## src/rtl/gpr_wb_arbiter.sv

```systemverilog
// Register-file write-port arbiter: pipeline writeback (A) has priority over a
// FIFO-buffered multi-cycle producer (B), with forwarding over pending writes.
module gpr_wb_arbiter #(
    parameter int DEPTH = 4
) (
    input  logic                    clk,
    input  logic                    clr,
    input  logic                    a_valid,
    input  logic [4:0]              a_addr,
    input  logic [31:0]             a_data,
    input  logic [31:0]             a_pc,
    input  logic                    b_valid,
    output logic                    b_ready,
    input  logic [4:0]              b_addr,
    input  logic [31:0]             b_data,
    input  logic [31:0]             b_pc,
    output logic                    we,
    output logic [4:0]              a3,
    output logic [31:0]             wd,
    output logic [31:0]             wpc,
    input  logic [4:0]              q_addr,
    output logic                    q_hit,
    output logic [31:0]             q_data,
    output logic [$clog2(DEPTH):0]  pend_cnt
);

    localparam int AW = $clog2(DEPTH);
    localparam int CW = AW + 1;

    logic [DEPTH-1:0] ent_vld_q, ent_vld_d;
    logic [4:0]       ent_addr_q [DEPTH];
    logic [4:0]       ent_addr_d [DEPTH];
    logic [31:0]      ent_data_q [DEPTH];
    logic [31:0]      ent_data_d [DEPTH];
    logic [31:0]      ent_pc_q   [DEPTH];
    logic [31:0]      ent_pc_d   [DEPTH];

    logic [AW-1:0] head_q, head_d;
    logic [AW-1:0] tail_q, tail_d;
    logic [CW-1:0] cnt_q,  cnt_d;

    logic          we_q,  we_d;
    logic [4:0]    a3_q,  a3_d;
    logic [31:0]   wd_q,  wd_d;
    logic [31:0]   wpc_q, wpc_d;

    logic          a_req;
    logic          full;
    logic          push_xfer;
    logic          push_keep;
    logic          pop;
    logic [AW-1:0] fwd_idx;

    assign a_req     = a_valid && (a_addr != 5'd0);
    assign full      = (cnt_q == CW'(DEPTH));
    assign b_ready   = !full;
    assign push_xfer = b_valid && b_ready;
    // A same-cycle A write to the same register is younger, so the B result is dead on arrival
    assign push_keep = push_xfer && (b_addr != 5'd0) && !(a_req && (a_addr == b_addr));
    assign pop       = !a_req && (cnt_q != '0);

    always_comb begin
        ent_vld_d  = ent_vld_q;
        ent_addr_d = ent_addr_q;
        ent_data_d = ent_data_q;
        ent_pc_d   = ent_pc_q;
        head_d     = head_q;
        tail_d     = tail_q;
        cnt_d      = cnt_q;

        if (a_req) begin
            for (int i = 0; i < DEPTH; i++) begin
                if (ent_addr_q[i] == a_addr) begin
                    ent_vld_d[i] = 1'b0;
                end
            end
        end

        if (push_keep) begin
            ent_vld_d[tail_q]  = 1'b1;
            ent_addr_d[tail_q] = b_addr;
            ent_data_d[tail_q] = b_data;
            ent_pc_d[tail_q]   = b_pc;
            tail_d             = tail_q + AW'(1);
        end

        if (pop) begin
            ent_vld_d[head_q] = 1'b0;
            head_d            = head_q + AW'(1);
        end

        case ({push_keep, pop})
            2'b10:   cnt_d = cnt_q + CW'(1);
            2'b01:   cnt_d = cnt_q - CW'(1);
            default: cnt_d = cnt_q;
        endcase
    end

    always_comb begin
        we_d  = 1'b0;
        a3_d  = a3_q;
        wd_d  = wd_q;
        wpc_d = wpc_q;
        if (a_req) begin
            we_d  = 1'b1;
            a3_d  = a_addr;
            wd_d  = a_data;
            wpc_d = a_pc;
        end else if (pop && ent_vld_q[head_q]) begin
            we_d  = 1'b1;
            a3_d  = ent_addr_q[head_q];
            wd_d  = ent_data_q[head_q];
            wpc_d = ent_pc_q[head_q];
        end
    end

    // Walk head to tail so the youngest matching entry is the last one kept;
    // freed and squashed slots always have their valid bit clear.
    always_comb begin
        q_hit   = 1'b0;
        q_data  = 32'd0;
        fwd_idx = head_q;
        if (q_addr != 5'd0) begin
            for (int i = 0; i < DEPTH; i++) begin
                fwd_idx = head_q + AW'(i);
                if (ent_vld_q[fwd_idx] && (ent_addr_q[fwd_idx] == q_addr)) begin
                    q_hit  = 1'b1;
                    q_data = ent_data_q[fwd_idx];
                end
            end
            if (!q_hit && we_q && (a3_q == q_addr)) begin
                q_hit  = 1'b1;
                q_data = wd_q;
            end
        end
    end

    always_ff @(posedge clk or posedge clr) begin
        if (clr) begin
            ent_vld_q <= '0;
            for (int i = 0; i < DEPTH; i++) begin
                ent_addr_q[i] <= 5'd0;
                ent_data_q[i] <= 32'd0;
                ent_pc_q[i]   <= 32'd0;
            end
            head_q <= '0;
            tail_q <= '0;
            cnt_q  <= '0;
            we_q   <= 1'b0;
            a3_q   <= 5'd0;
            wd_q   <= 32'd0;
            wpc_q  <= 32'd0;
        end else begin
            ent_vld_q <= ent_vld_d;
            for (int i = 0; i < DEPTH; i++) begin
                ent_addr_q[i] <= ent_addr_d[i];
                ent_data_q[i] <= ent_data_d[i];
                ent_pc_q[i]   <= ent_pc_d[i];
            end
            head_q <= head_d;
            tail_q <= tail_d;
            cnt_q  <= cnt_d;
            we_q   <= we_d;
            a3_q   <= a3_d;
            wd_q   <= wd_d;
            wpc_q  <= wpc_d;
        end
    end

    assign we       = we_q;
    assign a3       = a3_q;
    assign wd       = wd_q;
    assign wpc      = wpc_q;
    assign pend_cnt = cnt_q;

endmodule
```

## config.mk

```make
export PLATFORM = asap7
export DESIGN_NAME = gpr_wb_arbiter
export DESIGN_NICKNAME = d
export VERILOG_FILES = /design/src/rtl/gpr_wb_arbiter.sv
export SDC_FILE = /design/constraint.sdc
export NUM_CORES = 1
export LEC_CHECK = 0
export ABC_AREA = 1
export BUFFER_PORTS_ARGS = -buffer_cell BUFx2_ASAP7_75t_R
export CAP_MARGIN = 30
export CORE_ASPECT_RATIO = 1.25
export CORE_MARGIN = 1.5
export CORE_UTILIZATION = 25
export CORNER = TC
export CTS_CLUSTER_DIAMETER = 10
export CTS_CLUSTER_SIZE = 40
export DETAILED_ROUTE_END_ITERATION = 16
export PLACE_DENSITY_LB_ADDON = 0.15
export SYNTH_ARGS = -nofsm -noshare
export SYNTH_HDL_FRONTEND = slang
export SYNTH_SLANG_ARGS = --single-unit
```

## constraint.sdc

```tcl
# times in ps, capacitances in fF
create_clock -name clk -period 2250 [get_ports clk]
set_clock_uncertainty 5 [all_clocks]
set_input_delay 225 -clock clk [delete_from_list [all_inputs] [get_ports clk]]
set_output_delay 225 -clock clk [all_outputs]
set_load 0.5 [all_outputs]
```

## asap7_excerpts/config.mk

```make
# Excerpt of asap7/config.mk
# A value set with ?= is a default, which the design's own settings replace.
export DONT_USE_CELLS          = *x1p*_ASAP7* *xp*_ASAP7*
export DONT_USE_CELLS          += SDF* ICG*
export PLACE_DENSITY ?= 0.60
export MIN_ROUTING_LAYER       ?= M2
export MIN_CLK_ROUTING_LAYER   ?= M4
export MAX_ROUTING_LAYER       ?= M7
```

## asap7_excerpts/tech.lef

```lef
# Excerpt of asap7/lef/asap7_tech_1x_201209.lef
LAYER M1
  TYPE ROUTING ;
  DIRECTION VERTICAL ;
  PITCH 0.036 ;
  WIDTH 0.018 ;
END M1
LAYER M2
  TYPE ROUTING ;
  DIRECTION HORIZONTAL ;
  WIDTH 0.018 ;
  PITCH 0.045 0.036 ;
END M2
LAYER M3
  TYPE ROUTING ;
  DIRECTION VERTICAL ;
  PITCH 0.036 ;
  WIDTH 0.018 ;
END M3
LAYER M4
  TYPE ROUTING ;
  DIRECTION HORIZONTAL ;
  PITCH 0.048 ;
  WIDTH 0.024 ;
END M4
LAYER M5
  TYPE ROUTING ;
  DIRECTION VERTICAL ;
  PITCH 0.048 ;
  WIDTH 0.024 ;
END M5
LAYER M6
  TYPE ROUTING ;
  DIRECTION HORIZONTAL ;
  PITCH 0.064 ;
  WIDTH 0.032 ;
END M6
LAYER M7
  TYPE ROUTING ;
  DIRECTION VERTICAL ;
  PITCH 0.064 ;
  WIDTH 0.032 ;
  TYPE ROUTING ;
  DIRECTION VERTICAL ;
END M7
# Excerpt of asap7/lef/asap7sc7p5t_28_R_1x_220121a.lef
SITE asap7sc7p5t
  CLASS CORE ;
  SIZE 0.054 BY 0.270 ;
END asap7sc7p5t
```

## asap7_excerpts/setRC.tcl

```tcl
# Excerpt of asap7/setRC.tcl
# kohm/um and fF/um, for estimates until the routed wires are extracted.
set_layer_rc -layer M2 -resistance 4.62311E-02 -capacitance 1.84542E-01
set_layer_rc -layer M3 -resistance 3.63251E-02 -capacitance 1.53955E-01
set_layer_rc -layer M4 -resistance 2.03083E-02 -capacitance 1.89434E-01
set_layer_rc -layer M5 -resistance 1.93005E-02 -capacitance 1.71593E-01
set_layer_rc -layer M6 -resistance 1.18619E-02 -capacitance 1.76146E-01
set_layer_rc -layer M7 -resistance 1.25311E-02 -capacitance 1.47030E-01
set_wire_rc -signal -resistance 3.23151E-02 -capacitance 1.73323E-01
set_wire_rc -clock -resistance 5.13971E-02 -capacitance 1.44549E-01
```

## asap7_excerpts/cells.lib

```liberty
/* An excerpt, not the whole library; the values are those that the flow read. It holds, for a
   selection of cell families, the type with the most total area after synthesis of run 1. Some
   cells of the worst setup path after synthesis of run 1 are included. Some of that path's arcs
   have their delay table, with only the index points near the path's slews and loads. Of an arc's
   conditions, only those that set its delay on the path are kept. Further tables are examples, with
   their first few index points only. Units and nominal conditions, the same in each file, are given
   once. Everything else is left out. */
/* asap7/lib/NLDM/asap7sc7p5t_AO_RVT_TT_nldm_211120.lib.gz */
library (asap7sc7p5t_AO_RVT_TT_nldm_211120) {
  delay_model : table_lookup;
  capacitive_load_unit (1,ff);
  leakage_power_unit : "1pW";
  time_unit : "1ps";
  voltage_unit : "1V";
  input_threshold_pct_fall : 50;
  input_threshold_pct_rise : 50;
  nom_temperature : 25;
  nom_voltage : 0.7;
  output_threshold_pct_fall : 50;
  output_threshold_pct_rise : 50;
  slew_lower_threshold_pct_fall : 10;
  slew_lower_threshold_pct_rise : 10;
  slew_upper_threshold_pct_fall : 90;
  slew_upper_threshold_pct_rise : 90;
  operating_conditions (PVT_0P7V_25C) {
    process : 1;
    temperature : 25;
    voltage : 0.7;
  }
  lu_table_template (delay_template_7x7_x1) {
    variable_1 : input_net_transition;
    variable_2 : total_output_net_capacitance;
  }
  power_lut_template (power_template_7x7_x1) {
    variable_1 : input_transition_time;
    variable_2 : total_output_net_capacitance;
  }
  cell (AO21x1_ASAP7_75t_R) {
    area : 0.08748;
    leakage_power () {
      value : 121.333;
    }
    pin (Y) {
      direction : output;
      function : "(A1 * A2) + (B)";
      internal_power () {
        related_pin : "B";
        when : "(!A1 * !A2)";
        rise_power (power_template_7x7_x1) {
          index_1 ("5, 10, 20");
          index_2 ("0.72, 1.44, 2.88");
          values ( \
            "0.101072, 0.105126, 0.108445", \
            "0.096912, 0.100737, 0.104178", \
            "0.092836, 0.0960597, 0.100402" \
          );
        }
      }
    }
    pin (A1) {
      direction : input;
      capacitance : 0.556025;
    }
    pin (A2) {
      direction : input;
      capacitance : 0.57002;
    }
    pin (B) {
      direction : input;
      capacitance : 0.570737;
    }
  }
  cell (AOI21x1_ASAP7_75t_R) {
    area : 0.11664;
    pin (Y) {
      direction : output;
      function : "(!A1 * !B) + (!A2 * !B)";
      timing () {
        related_pin : "A2";
        timing_sense : negative_unate;
        timing_type : combinational;
        cell_rise (delay_template_7x7_x1) {
          index_1 ("10, 20");
          index_2 ("0.72, 1.44");
          values ( \
            "11.6247, 14.4887", \
            "14.1163, 17.1697" \
          );
        }
      }
    }
    pin (A1) {
      direction : input;
      capacitance : 1.11252;
    }
    pin (A2) {
      direction : input;
      capacitance : 0.963289;
    }
    pin (B) {
      direction : input;
      capacitance : 1.13437;
    }
  }
}
/* asap7/lib/NLDM/asap7sc7p5t_INVBUF_RVT_TT_nldm_220122.lib.gz */
library (asap7sc7p5t_INVBUF_RVT_TT_nldm_211120) {
  lu_table_template (delay_template_7x7_x1) {
    variable_1 : input_net_transition;
    variable_2 : total_output_net_capacitance;
  }
  cell (BUFx6f_ASAP7_75t_R) {
    area : 0.1458;
    pin (Y) {
      direction : output;
      function : "A";
      timing () {
        related_pin : "A";
        timing_sense : positive_unate;
        timing_type : combinational;
        cell_fall (delay_template_7x7_x1) {
          index_1 ("10, 20");
          index_2 ("5.76, 11.52");
          values ( \
            "19.9362, 23.7036", \
            "23.4789, 27.2467" \
          );
        }
      }
    }
    pin (A) {
      direction : input;
      capacitance : 1.20287;
    }
  }
  cell (INVx1_ASAP7_75t_R) {
    area : 0.04374;
    pin (Y) {
      direction : output;
      function : "!A";
      timing () {
        related_pin : "A";
        timing_sense : negative_unate;
        timing_type : combinational;
        cell_rise (delay_template_7x7_x1) {
          index_1 ("20, 40, 80");
          index_2 ("1.44, 2.88, 5.76");
          values ( \
            "15.2686, 21.1646, 32.4575", \
            "20.6986, 28.2361, 39.9619", \
            "28.1233, 38.7407, 54.3196" \
          );
        }
      }
    }
    pin (A) {
      direction : input;
      capacitance : 0.619928;
    }
  }
}
/* asap7/lib/NLDM/asap7sc7p5t_OA_RVT_TT_nldm_211120.lib.gz */
library (asap7sc7p5t_OA_RVT_TT_nldm_211120) {
  lu_table_template (delay_template_7x7_x1) {
    variable_1 : input_net_transition;
    variable_2 : total_output_net_capacitance;
  }
  cell (OAI21x1_ASAP7_75t_R) {
    area : 0.11664;
    pin (Y) {
      direction : output;
      function : "(!A1 * !A2) + (!B)";
      timing () {
        related_pin : "B";
        timing_sense : negative_unate;
        timing_type : combinational;
        when : "(!A1 * A2)";
        cell_fall (delay_template_7x7_x1) {
          index_1 ("20, 40, 80");
          index_2 ("0.72, 1.44");
          values ( \
            "12.418, 15.0063", \
            "15.9785, 19.4435", \
            "20.6534, 25.3402" \
          );
        }
      }
    }
    pin (A1) {
      direction : input;
      capacitance : 1.1124;
    }
    pin (A2) {
      direction : input;
      capacitance : 0.952497;
    }
    pin (B) {
      direction : input;
      capacitance : 1.25069;
    }
  }
}
/* asap7/lib/NLDM/asap7sc7p5t_SEQ_RVT_TT_nldm_220123.lib */
library (asap7sc7p5t_SEQ_RVT_TT_nldm_220123) {
  power_lut_template (passive_power_template_7x1) {
    variable_1 : input_transition_time;
  }
  cell (DFFASRHQNx1_ASAP7_75t_R) {
    area : 0.37908;
    leakage_power () {
      value : 288.555;
    }
    pin (QN) {
      direction : output;
      function : "IQN";
    }
    pin (CLK) {
      direction : input;
      capacitance : 0.462899;
      internal_power () {
        when : "(!D * !RESETN * !SETN * !QN)";
        rise_power (passive_power_template_7x1) {
          index_1 ("5, 10, 20");
          values ( \
            "0.267014, 0.264108, 0.259228" \
          );
        }
      }
    }
    pin (D) {
      direction : input;
      capacitance : 0.561679;
    }
    pin (RESETN) {
      direction : input;
      capacitance : 0.73979;
    }
    pin (SETN) {
      direction : input;
      capacitance : 1.07945;
    }
    ff (IQN,IQNN) {
      clear : "!SETN";
      clocked_on : "CLK";
      next_state : "!D";
      preset : "!RESETN";
    }
  }
}
/* asap7/lib/NLDM/asap7sc7p5t_SIMPLE_RVT_TT_nldm_211120.lib.gz */
library (asap7sc7p5t_SIMPLE_RVT_TT_nldm_211120) {
  lu_table_template (delay_template_7x7_x1) {
    variable_1 : input_net_transition;
    variable_2 : total_output_net_capacitance;
  }
  cell (NAND2x1_ASAP7_75t_R) {
    area : 0.08748;
    pin (Y) {
      direction : output;
      function : "(!A) + (!B)";
      timing () {
        related_pin : "B";
        timing_sense : negative_unate;
        timing_type : combinational;
        cell_rise (delay_template_7x7_x1) {
          index_1 ("20, 40");
          index_2 ("0.72, 1.44, 2.88");
          values ( \
            "13.3084, 16.7799, 22.6515", \
            "17.7759, 22.5123, 29.8862" \
          );
        }
      }
    }
    pin (A) {
      direction : input;
      capacitance : 0.990183;
    }
    pin (B) {
      direction : input;
      capacitance : 0.990331;
    }
  }
  cell (NOR2x1_ASAP7_75t_R) {
    area : 0.08748;
    leakage_power () {
      value : 82.0628;
    }
    pin (Y) {
      direction : output;
      function : "(!A * !B)";
      timing () {
        related_pin : "A";
        timing_sense : negative_unate;
        timing_type : combinational;
        cell_fall (delay_template_7x7_x1) {
          index_1 ("10, 20");
          index_2 ("0.72, 1.44, 2.88, 5.76");
          values ( \
            "10.4794, 12.9493, 17.715, 27.2421", \
            "13.661, 16.4268, 21.2972, 30.6636" \
          );
        }
      }
    }
    pin (A) {
      direction : input;
      capacitance : 1.00136;
    }
    pin (B) {
      direction : input;
      capacitance : 1.01718;
    }
  }
}
```

# Cells and area after synthesis of run 1, for the excerpt's cell types
[synth_cells_by_type]
columns = ["cell_type", "count", "total_area_um2"]
rows = [
  ["DFFASRHQNx1", 357, 135.332],
  ["AO21x1", 578, 50.563],
  ["NOR2x1", 442, 38.666],
  ["AOI21x1", 200, 23.328],
  ["NAND2x1", 195, 17.059],
  ["INVx1", 272, 11.897],
  ["OAI21x1", 51, 5.949],
  ["BUFx6f", 10, 1.458],
  ["types not in the excerpt (28)", 752, 79.228],
  ["all cells", 2857, 363.479],
]

# Worst setup path after synthesis of run 1, arc by arc
# No wires, ideal clock.
[synth_path_start]
path_type = "input-to-output"
port_arrival_ps = 225.0
[synth_arcs]
columns = ["cell_type", "pins", "edge_in_out", "input_transition_ps", "load_cap_fF", "cell_delay_ps"]
rows = [
  ["BUFx2", "A -> Y", "fall -> fall", 0.0, 6.18, 25.8],
  ["INVx1", "A -> Y", "fall -> rise", 25.0, 5.25, 32.3],
  ["OAI21x1", "B -> Y", "rise -> fall", 49.6, 0.99, 18.5],
  ["NAND2x1", "B -> Y", "fall -> rise", 20.4, 0.96, 14.6],
  ["NOR2x1", "A -> Y", "rise -> fall", 16.3, 2.28, 18.0],
  ["NAND2x1", "B -> Y", "fall -> rise", 21.9, 1.02, 15.2],
  ["NOR2x1", "B -> Y", "rise -> fall", 18.7, 1.20, 13.4],
  ["BUFx6f", "A -> Y", "fall -> fall", 15.0, 10.03, 24.5],
  ["BUFx6f", "A -> Y", "fall -> fall", 16.1, 11.32, 25.7],
  ["AOI21x1", "B -> Y", "fall -> rise", 17.6, 0.99, 15.3],
  ["NAND2x1", "A -> Y", "rise -> fall", 20.5, 0.96, 11.5],
  ["AOI21x1", "A2 -> Y", "fall -> rise", 12.2, 0.96, 13.2],
  ["AOI21x1", "A2 -> Y", "rise -> fall", 16.2, 0.50, 9.5],
]
[synth_path_end]
t_arrival_ps = 462.5
t_required_ps = 2020.0
path_slack_ps = 1557.5

==> metrics.yaml, run 1 <==
detailed_routing:
  routed_wl_um: 10600
  dr.pass1.iters: 5
  viasPerCell: 6.89
  drc: 0
  drtIter0Drc: 455
  wl_per_cell_um: 2.83
  final_antenna_net_count: 0
  dr_total_vias: 25700
timing:
  setup_viol: 0
  finalCritPeriodShare: 0.514
  setup_slack_ps: 1094
  finalCriticalPeriod_ps: 1156
  maxSlewHeadroom: 0.0622
  final_hold_viol_count: 0
  worstMarginPinSlew_ps: 300
  fmax_ghz: 0.865
  rsz0062_at_grt: "no"
  fin_setup_tns_ps: 0
  slew_viol_final: 0
synthesis:
  synth_warnings: 1
  syn_inst: 2857
  syn-cell-area_um2: 363
  ys_types: 36
  ys_seq_area_frac: 0.372
  ys_async_sr_fraction: 1.00
  synth-main-ff-cell: "DFFASRHQNx1"
  avgSynthCellArea_um2: 0.127
  ys_seq_elements: 357
finish:
  syn_to_final_growth_pct: 13.3
  final_common_cell: "AO21x1"
  multi_input_area_um2: 197
  fin_area_um2: 412
  fin_nets: 3458
  ff_latch_area_um2: 135
  drive_above_1_share: 0.204
  fin_util: 0.285
  antennaDiodeCount: 0
  most-common-layout-cells: "AO21x1, NOR2x1, DFFASRHQNx1, TIEHIx1, INVx1"
  fillCellCount: 6843
power_and_ir_drop:
  leakage_nw: 273
  total_power_mw: 1.62
  power.density_nw_per_um2: 3920
  peakVddDrop_uv: 1720
cts:
  cts_buffers: 30
  ctsHoldBuffers: 0
  cts_setup_buffers: 0
  clockBufferDepth: 3
  numClockSinks: 357
  h-tree-depth: 1
  clockRootBuffer: "BUFx8"
  clock_latency_ps: 110
  tritoncts: "built"
  path_clk_slew_ps: 18
  cts_resized: 0
floorplanning:
  io-pin-count: 254
  core_area_um2: 1440
  rows: 157
  dieWidth_um: 37.1
  initial_core_util: 0.252
  die_area_um2: 1690
  die_h_um: 45.6
hold_path:
  hold_end: "wd[1]$_DFFE_PP0P_"
  hold_class: "reg2reg"
  hp-start: "wd[1]$_DFFE_PP0P_"
  min_path_cells: 2
run_status:
  status: "complete, no violations"
global_routing:
  grt.overflow.total: 0
  grt_max_degree: 182
  grt_pass1_wl_um: 15400
  track_usage: 0.0730
  grt_pass1_vias: 23300
worst_setup_path:
  r2r-start: "head_q[1]$_DFFE_PP0P_"
  required_ps: 2020
  critPathLaunchType: "register"
  r2r_slack_ps: 1574
  worst_r2r_endpoint: "a3[1]$_DFFE_PP0P_"
  cp.arrival_ps: 926
  worst-setup-path-type: "reg2out"
  cp_max_fo: 58
  crit_path_end_kind: "output pin"
  reg2reg_depth: 10
place:
  hpwl_um: 7150
  placed_area_um2: 394
  gp_congestion: 0.536
  portBuffers: 253
  pre_cts_ws_ps: 1232
flow_run:
  max_cap_viol_count: 0
## through the flow
stage,hold slack (ps),std cells
global placement,71.2,3671
detailed placement,71.3,3671
CTS,70.6,3727
finish,70.4,3728
floorplan,65.6,3213
global route,72.8,3728
## cells in the mapped netlist (2+ instances only)
cell	instances	area, um^2
XNOR2x2	4	0.642
AND5x1	7	0.816
BUFx4f	8	0.933
AO21x1	578	50.6
INVx1	272	11.9
BUFx6f	10	1.46
NOR2x2	3	0.437
OA211x2	36	4.20
NOR3x1	38	6.09
AOI21x1	200	23.3
AOI22x1	5	0.729
AO22x1	64	8.40
AND3x1	43	3.76
BUFx12f	5	1.31
OAI21x1	51	5.95
BUFx3	26	2.27
OR3x1	3	0.262
AND2x2	175	15.3
NAND2x1	195	17.1
NOR2x1	442	38.7
INVx3	2	0.146
BUFx4	4	0.408
BUFx2	175	12.8
DFFASRHQNx1	357	135
OA21x2	66	6.74
OR2x2	2	0.175
NAND2x2	3	0.437
NAND3x1	42	6.74
XOR2x2	34	5.45
## worst max-delay path by stage
| stage | startpoint | endpoint | slack [ps] | cells after the start |
|---|---|---|---|---|
| finish | head_q[1]$_DFFE_PP0P_ | q_data[29] | 1094 | 16 |
| global route | head_q[1]$_DFFE_PP0P_ | q_data[27] | 1053 | 16 |
| CTS | head_q[1]$_DFFE_PP0P_ | q_data[27] | 1113 | 16 |
| detailed placement | head_q[1]$_DFFE_PP0P_ | q_data[27] | 1232 | 16 |
| global placement | head_q[1]$_DFFE_PP0P_ | q_data[28] | 1233 | 16 |
| floorplan | clr | a3[0]$_DFFE_PP0P_ | 1028 | 1 |
## routing by layer
layer,wire [um],GRT usage,share of wire,vias to the layer above
M1,-,-,-,9896
M2,4460,0.171,0.42,14800
M3,4940,0.144,0.47,865
M4,889,0.0281,0.084,142
M5,264,0.0133,0.025,0
M6,0,0,0,0
M7,0,0,0,-
## where the power goes
part,switching [mW],internal (mW)
clock network,0.112,0.107
registers,0.0822,0.325
logic,0.542,0.448
## state kept, by name, indices dropped and copies added, names as in the netlist
register,count
tail_q,2
ent_data_q,128
a3,5
ent_vld_q,4
head_q,2
pend_cnt,3
wpc,32
ent_pc_q,128
ent_addr_q,20
we,1
wd,32
## worst max-delay path, cell delays in order (launching register included)
cell	delay, ps
DFFASRHQNx1	124
BUFx3	75
XNOR2x2	88
BUFx3	61
NAND2x1	46
AOI21x1	16
NOR2x1	19
NAND2x2	16
NOR3x2	11
BUFx3	67
INVx3	25
BUFx3	48
NAND2x1	43
NAND2x1	15
AOI21x1	16
AOI21x1	12
BUFx2	27
## cell type report
cell class / instances / share of cell area
clock buffer: 31 / 0.0231
clock inverter: 25 / 0.0195
inverter: 274 / 0.0296
multi-input combinational: 1997 / 0.478
sequential: 357 / 0.329
tap: 393 / 0.0278
tie: 357 / 0.0379
timing repair buffer: 294 / 0.0555
## cells by family (layout without fill, tap and decap cells)
kind of cell	count (synthesis)	after routing	share of synthesized area
AO/OA/AOI/OAI	1001	1001	0.275
XOR/XNOR	39	39	0.0172
buffers and inverters	502	624	0.0858
flip-flops	357	357	0.372
other	1	357	0.000120
AND/OR/NAND/NOR	957	957	0.249
Power figures use the tool's default switching activity.
==> run 2, diff against run 1 <==
- ABC_AREA: 1 -> 0
- clock period: 2250 -> 1070 ps (I/O delays scaled with it)
==> metrics.yaml, run 2 <==
finish:
  antennaDiodeCount: 0
  drive_above_1_share: 0.373
  final_common_cell: "NAND2x1"
  fin_util: 0.288
  syn_to_final_growth_pct: 14.0
  most-common-layout-cells: "NAND2x1, DFFASRHQNx1, TIEHIx1"
  reg.largest.list: "ent_data_q: 128 flops, ent_pc_q: 128 flops"
  fin_nets: 3198
  fin_area_um2: 396
timing:
  fmax_ghz: 1.16
  finalCritPeriodShare: 0.804
  maxSlewHeadroom: 0.0337
  slew_viol_final: 0
  worstMarginPinSlew_ps: 309
  whs_ps: 16.5
  rsz0062_at_grt: "no"
  finalCriticalPeriod_ps: 860
  setup_viol: 0
  final_hold_viol_count: 0
  fin_setup_tns_ps: 0
global_routing:
  grt_pass1_vias: 22600
  track_usage: 0.0742
  grt_max_degree: 201
  grt.overflow.total: 0
  grt_pass1_wl_um: 14700
cts:
  cts_resized: 0
  numClockSinks: 357
  h-tree-depth: 2
  ctsHoldBuffers: 0
  path_clk_slew_ps: 18
  cts_buffers: 35
  clock_latency_ps: 98
  cts_setup_buffers: 0
  clockRootBuffer: "BUFx8"
  tritoncts: "built"
  clockBufferDepth: 3
synthesis:
  syn-cell-area_um2: 347
  synth_compound_area_frac: 0.331
  ys_async_sr_fraction: 1.00
  yosysTopAreaCell: "DFFASRHQNx1"
  syn_inst: 2603
  synth_warnings: 1
  yosys-top-cells-area: "DFFASRHQNx1, OA21x2, NAND2x1"
  synth_xor_area_frac: 0.0213
  ys_types: 40
  yosysMostFrequentCell: "NAND2x1"
  synth-main-ff-cell: "DFFASRHQNx1"
  synthTopCellsByCount: "NAND2x1, DFFASRHQNx1, OA21x2"
  ys_seq_area_frac: 0.390
  avgSynthCellArea_um2: 0.133
  synth-simple-area-share: 0.176
  synth_top_area_frac: 0.390
  synth_comb_area_leader: "compound AO/OA/AOI/OAI gates"
  ys_seq_elements: 357
  synthAdderAreaFrac: 0
detailed_routing:
  dr.pass1.iters: 5
  final_antenna_net_count: 0
  drtIter0Drc: 385
  dr_wl_m4_um: 770
  viasPerCell: 7.33
  route.m3.wl_um: 4890
  wl_per_cell_um: 2.97
  wl_m2_um: 4340
  drc: 0
  routed_wl_um: 10300
  dr_total_vias: 25400
worst_setup_path:
  critPathLaunchType: "register"
  worst_r2r_endpoint: "wpc[18]$_DFFE_PP0P_"
  required_ps: 958
  crit_path_end_kind: "output pin"
  worst-setup-path-type: "reg2out"
  cp.arrival_ps: 748
  reg2reg_depth: 9
  cp_max_fo: 44
  r2r_slack_ps: 398
  r2r-start: "head_q[1]$_DFFE_PP0P_"
run_status:
  status: "complete, no violations"
flow_run:
  max_cap_viol_count: 0
place:
  portBuffers: 253
  gp_congestion: 0.536
  placed_area_um2: 378
  hpwl_um: 6570
floorplanning:
  initial_core_util: 0.253
  rows: 153
  dieWidth_um: 36.3
  core_area_um2: 1370
  die_area_um2: 1620
  io-pin-count: 254
  die_h_um: 44.7
power_and_ir_drop:
  total_power_mw: 3.02
  peakVddDrop_uv: 2460
  leakage_nw: 277
  power.density_nw_per_um2: 7630
hold_path:
  hold_class: "in2async"
[run 2: cell types whose count changed in the layout (fill, tap and decap cells not counted), sizes merged, moves of 42 or more]
cell   previous run  this run
OA211            36       217
INV             284       241
AO22             64         3
AO21            578       289
OR3               3        77
OAI21            51         9
NAND3            43         1
OA21             66       350
AOI21           200       101
NAND2           198       388
NOR2            445        44
[run 2: cells by family after synthesis]
logic type / count (synthesis)
compound gates: 1052
simple gates: 686
buf+inv: 461
flops: 357
xor+xnor: 46
other cells: 1
[run 2: through the flow]
stage,setup slack [ps],instances
after floorplan,470,2959
after global placement,293,3396
after detailed placement,291,3397
after CTS,179,3460
after global routing,165,3460
final,210,3460
[run 2: layout make-up]
type	count	area (um^2)
clock buffers	38	11.3
clock inverters	25	5.95
fillers	6524	979
inverters	229	10.2
multi-input cells	1784	183
flip-flops and latches	357	135
well taps	383	11.2
tie cells	357	15.6
repair buffers	287	22.5
[run 2: power by group]
group | switching (mW) | internal [mW]
combinational | 0.846 | 0.878
sequential | 0.137 | 0.700
clock | 0.213 | 0.245
total | 1.20 | 1.82
[run 2: worst max path at each step]
stage | end | from
global route | q_data[19] | head_q[1]$_DFFE_PP0P_
finish | q_data[29] | head_q[0]$_DFFE_PP0P_
floorplan | a3[0]$_DFFE_PP0P_ | clr
detailed placement | q_data[19] | head_q[1]$_DFFE_PP0P_
CTS | q_data[19] | head_q[1]$_DFFE_PP0P_
global placement | q_data[19] | head_q[1]$_DFFE_PP0P_
[run 2: worst max-delay path: stages (launching register included)]
cell and delay (ps):
DFFASRHQNx1 71, INVx3 65, BUFx3 87, AO211x2 49, OA211x2 26, OR3x1 22, NOR3x1 80, BUFx6f 62
OR3x1 48, AOI211x1 19, AO211x2 34, BUFx2 18
[run 2: routing by layer]
| layer | global-route usage | vias to the layer above | share of wire |
|---|---|---|---|
| M4 | 0.0247 | 149 | 0.075 |
| M7 | 0 | - | 0 |
| M6 | 0 | 0 | 0 |
| M1 | - | 9418 | - |
| M5 | 0.0151 | 0 | 0.028 |
| M3 | 0.147 | 893 | 0.48 |
| M2 | 0.175 | 14900 | 0.42 |
==> run 3, diff against run 2 <==
- ABC_AREA: 0 -> 1
- clock period: 1070 -> 870 ps (I/O delays scaled with it)
==> metrics.yaml, run 3 (synthesis results as in run 1) <==
run_status:
  status: "complete, no violations"
timing:
  finalCriticalPeriod_ps: 788
  slew_viol_final: 0
  maxSlewHeadroom: 0.0602
  whs_ps: 11.3
  fmax_ghz: 1.27
  finalCritPeriodShare: 0.905
  final_hold_viol_count: 0
  worstMarginPinSlew_ps: 301
  fin_setup_tns_ps: 0
  rsz0062_at_grt: "no"
  setup_viol: 0
power_and_ir_drop:
  leakage_nw: 276
  peakVddDrop_uv: 4400
  p_sw_mw: 1.86
  p_seq_frac: 0.253
  power.density_nw_per_um2: 10100
  clockPowerShare: 0.132
  pwr-share-comb: 0.615
  swShare: 0.447
  p_int_mw: 2.30
detailed_routing:
  drtIter0Drc: 474
  final_antenna_net_count: 0
  dr_total_vias: 26000
  routed_wl_um: 10300
  dr.pass1.iters: 4
  viasPerCell: 6.92
  wl_per_cell_um: 2.74
  drc: 0
place:
  portBuffers: 253
  hpwl_um: 6940
  gp_congestion: 0.539
  placed_area_um2: 395
  dp.cells: 3670
floorplanning:
  die_h_um: 45.6
  initial_core_util: 0.252
  io-pin-count: 254
  dieWidth_um: 37.1
  core_area_um2: 1440
  rows: 157
  die_area_um2: 1690
cts:
  clockRootBuffer: "BUFx8"
  clockBufferDepth: 3
  numClockSinks: 357
  h-tree-depth: 2
  path_clk_slew_ps: 17
  tritoncts: "built"
  cts_buffers: 35
  clock_latency_ps: 95
worst_setup_path:
  critPathLaunchType: "register"
  cp.arrival_ps: 696
  crit_path_end_kind: "output pin"
  required_ps: 778
  worst-setup-path-type: "reg2out"
  cp_max_fo: 48
global_routing:
  grt.overflow.total: 0
  use_m2: 0.175
  use_m4: 0.0257
  grt_max_degree: 120
  track_usage: 0.0714
  m3_usage: 0.136
  grt_pass1_vias: 23100
  grt_pass1_wl_um: 15000
  busiest_layer: "M2"
finish:
  most-common-layout-cells: "AO21x1, NOR2x1, DFFASRHQNx1, TIEHIx1, BUFx2"
  drive_above_1_share: 0.211
  final_common_cell: "AO21x1"
  reg.largest.list: "ent_data_q: 128 flops, ent_pc_q: 128 flops"
  fin_util: 0.286
  fin_area_um2: 413
  fin_nets: 3486
  antennaDiodeCount: 0
  syn_to_final_growth_pct: 13.6
  fin_cells: 3758
hold_path:
  hold_class: "in2reg"
flow_run:
  max_cap_viol_count: 0
run 3: cell types whose count changed in the layout (fill, tap and decap cells not counted), moves of 61 or more:
cell / change
AO22x1: +61
AOI21x1: +99
OA21x2: -284
NOR2x1: +398
OA211x2: -181
OR3x1: -74
NAND2x1: -192
AO21x1: +290
run 3: layer usage:
metal / wire length, um / vias to the layer above
M7: 0 / -
M6: 0 / 0
M5: 238 / 0
M4: 863 / 113
M3: 4690 / 1010
M2: 4520 / 14900
M1: - / 9957
run 3: critical path: stages (launching register included):
cell,delay [ps]
DFFASRHQNx1,80
BUFx3,54
NAND2x1,59
INVx1,18
OAI21x1,20
AOI21x1,19
OAI21x1,109
BUFx6f,60
NOR3x1,27
NAND2x1,16
NAND2x1,14
AOI21x1,20
AOI21x1,13
BUFx2,29
run 3: area by class of cell:
class | instances | area (um^2)
fillers | 6910 | 1030
multi-input cells | 1997 | 197
flip-flops and latches | 357 | 135
repair buffers | 317 | 25.3
tie cells | 357 | 15.6
inverters | 274 | 12.2
well taps | 393 | 11.5
clock buffers | 39 | 11.4
clock inverters | 24 | 4.78
run 3: path summary, 6_finish.rpt:
check                                      start                        to  slack [ps]  cells after the start
setup / recovery           head_q[0]$_DFFE_PP0P_                 q_data[6]          82                     13
hold / removal                           b_pc[1]  ent_pc_q[33]$_DFFE_PP0P_          11                      2
setup reg to reg           head_q[0]$_DFFE_PP0P_         a3[2]$_DFFE_PP0P_         298                      9
hold reg to reg               wd[24]$_DFFE_PP0P_        wd[24]$_DFFE_PP0P_          70                      2
max in group asynchronous                    clr  ent_pc_q[67]$_DFFE_PP0P_         636                      3
min in group asynchronous                    clr       wpc[22]$_DFFE_PP0P_          17                      2
run 3: what timing repair did:
| item | CTS | global route |
|---|---|---|
| hold endpoints to repair | 80 | 0 |
| gates resized for setup | 0 | 0 |
| setup buffers | 0 | 0 |
| hold buffers | 25 | 0 |
run 3: per-stage QoR:
stage               power, mW  worst slack [ps]
global placement         3.65               180
finish                   4.16              82.5
CTS                      4.21              62.5
floorplan                3.30               290
detailed placement       3.65               176
global route             4.37              52.2
run 3: power groups by stage:
stage	clock (mW)	sequential [mW]	combinational, mW
finish	0.548	1.05	2.56
global route	0.576	1.07	2.72
CTS	0.561	1.06	2.59
detailed placement	0	1.07	2.58
global placement	0	1.07	2.58
floorplan	0	1.03	2.26
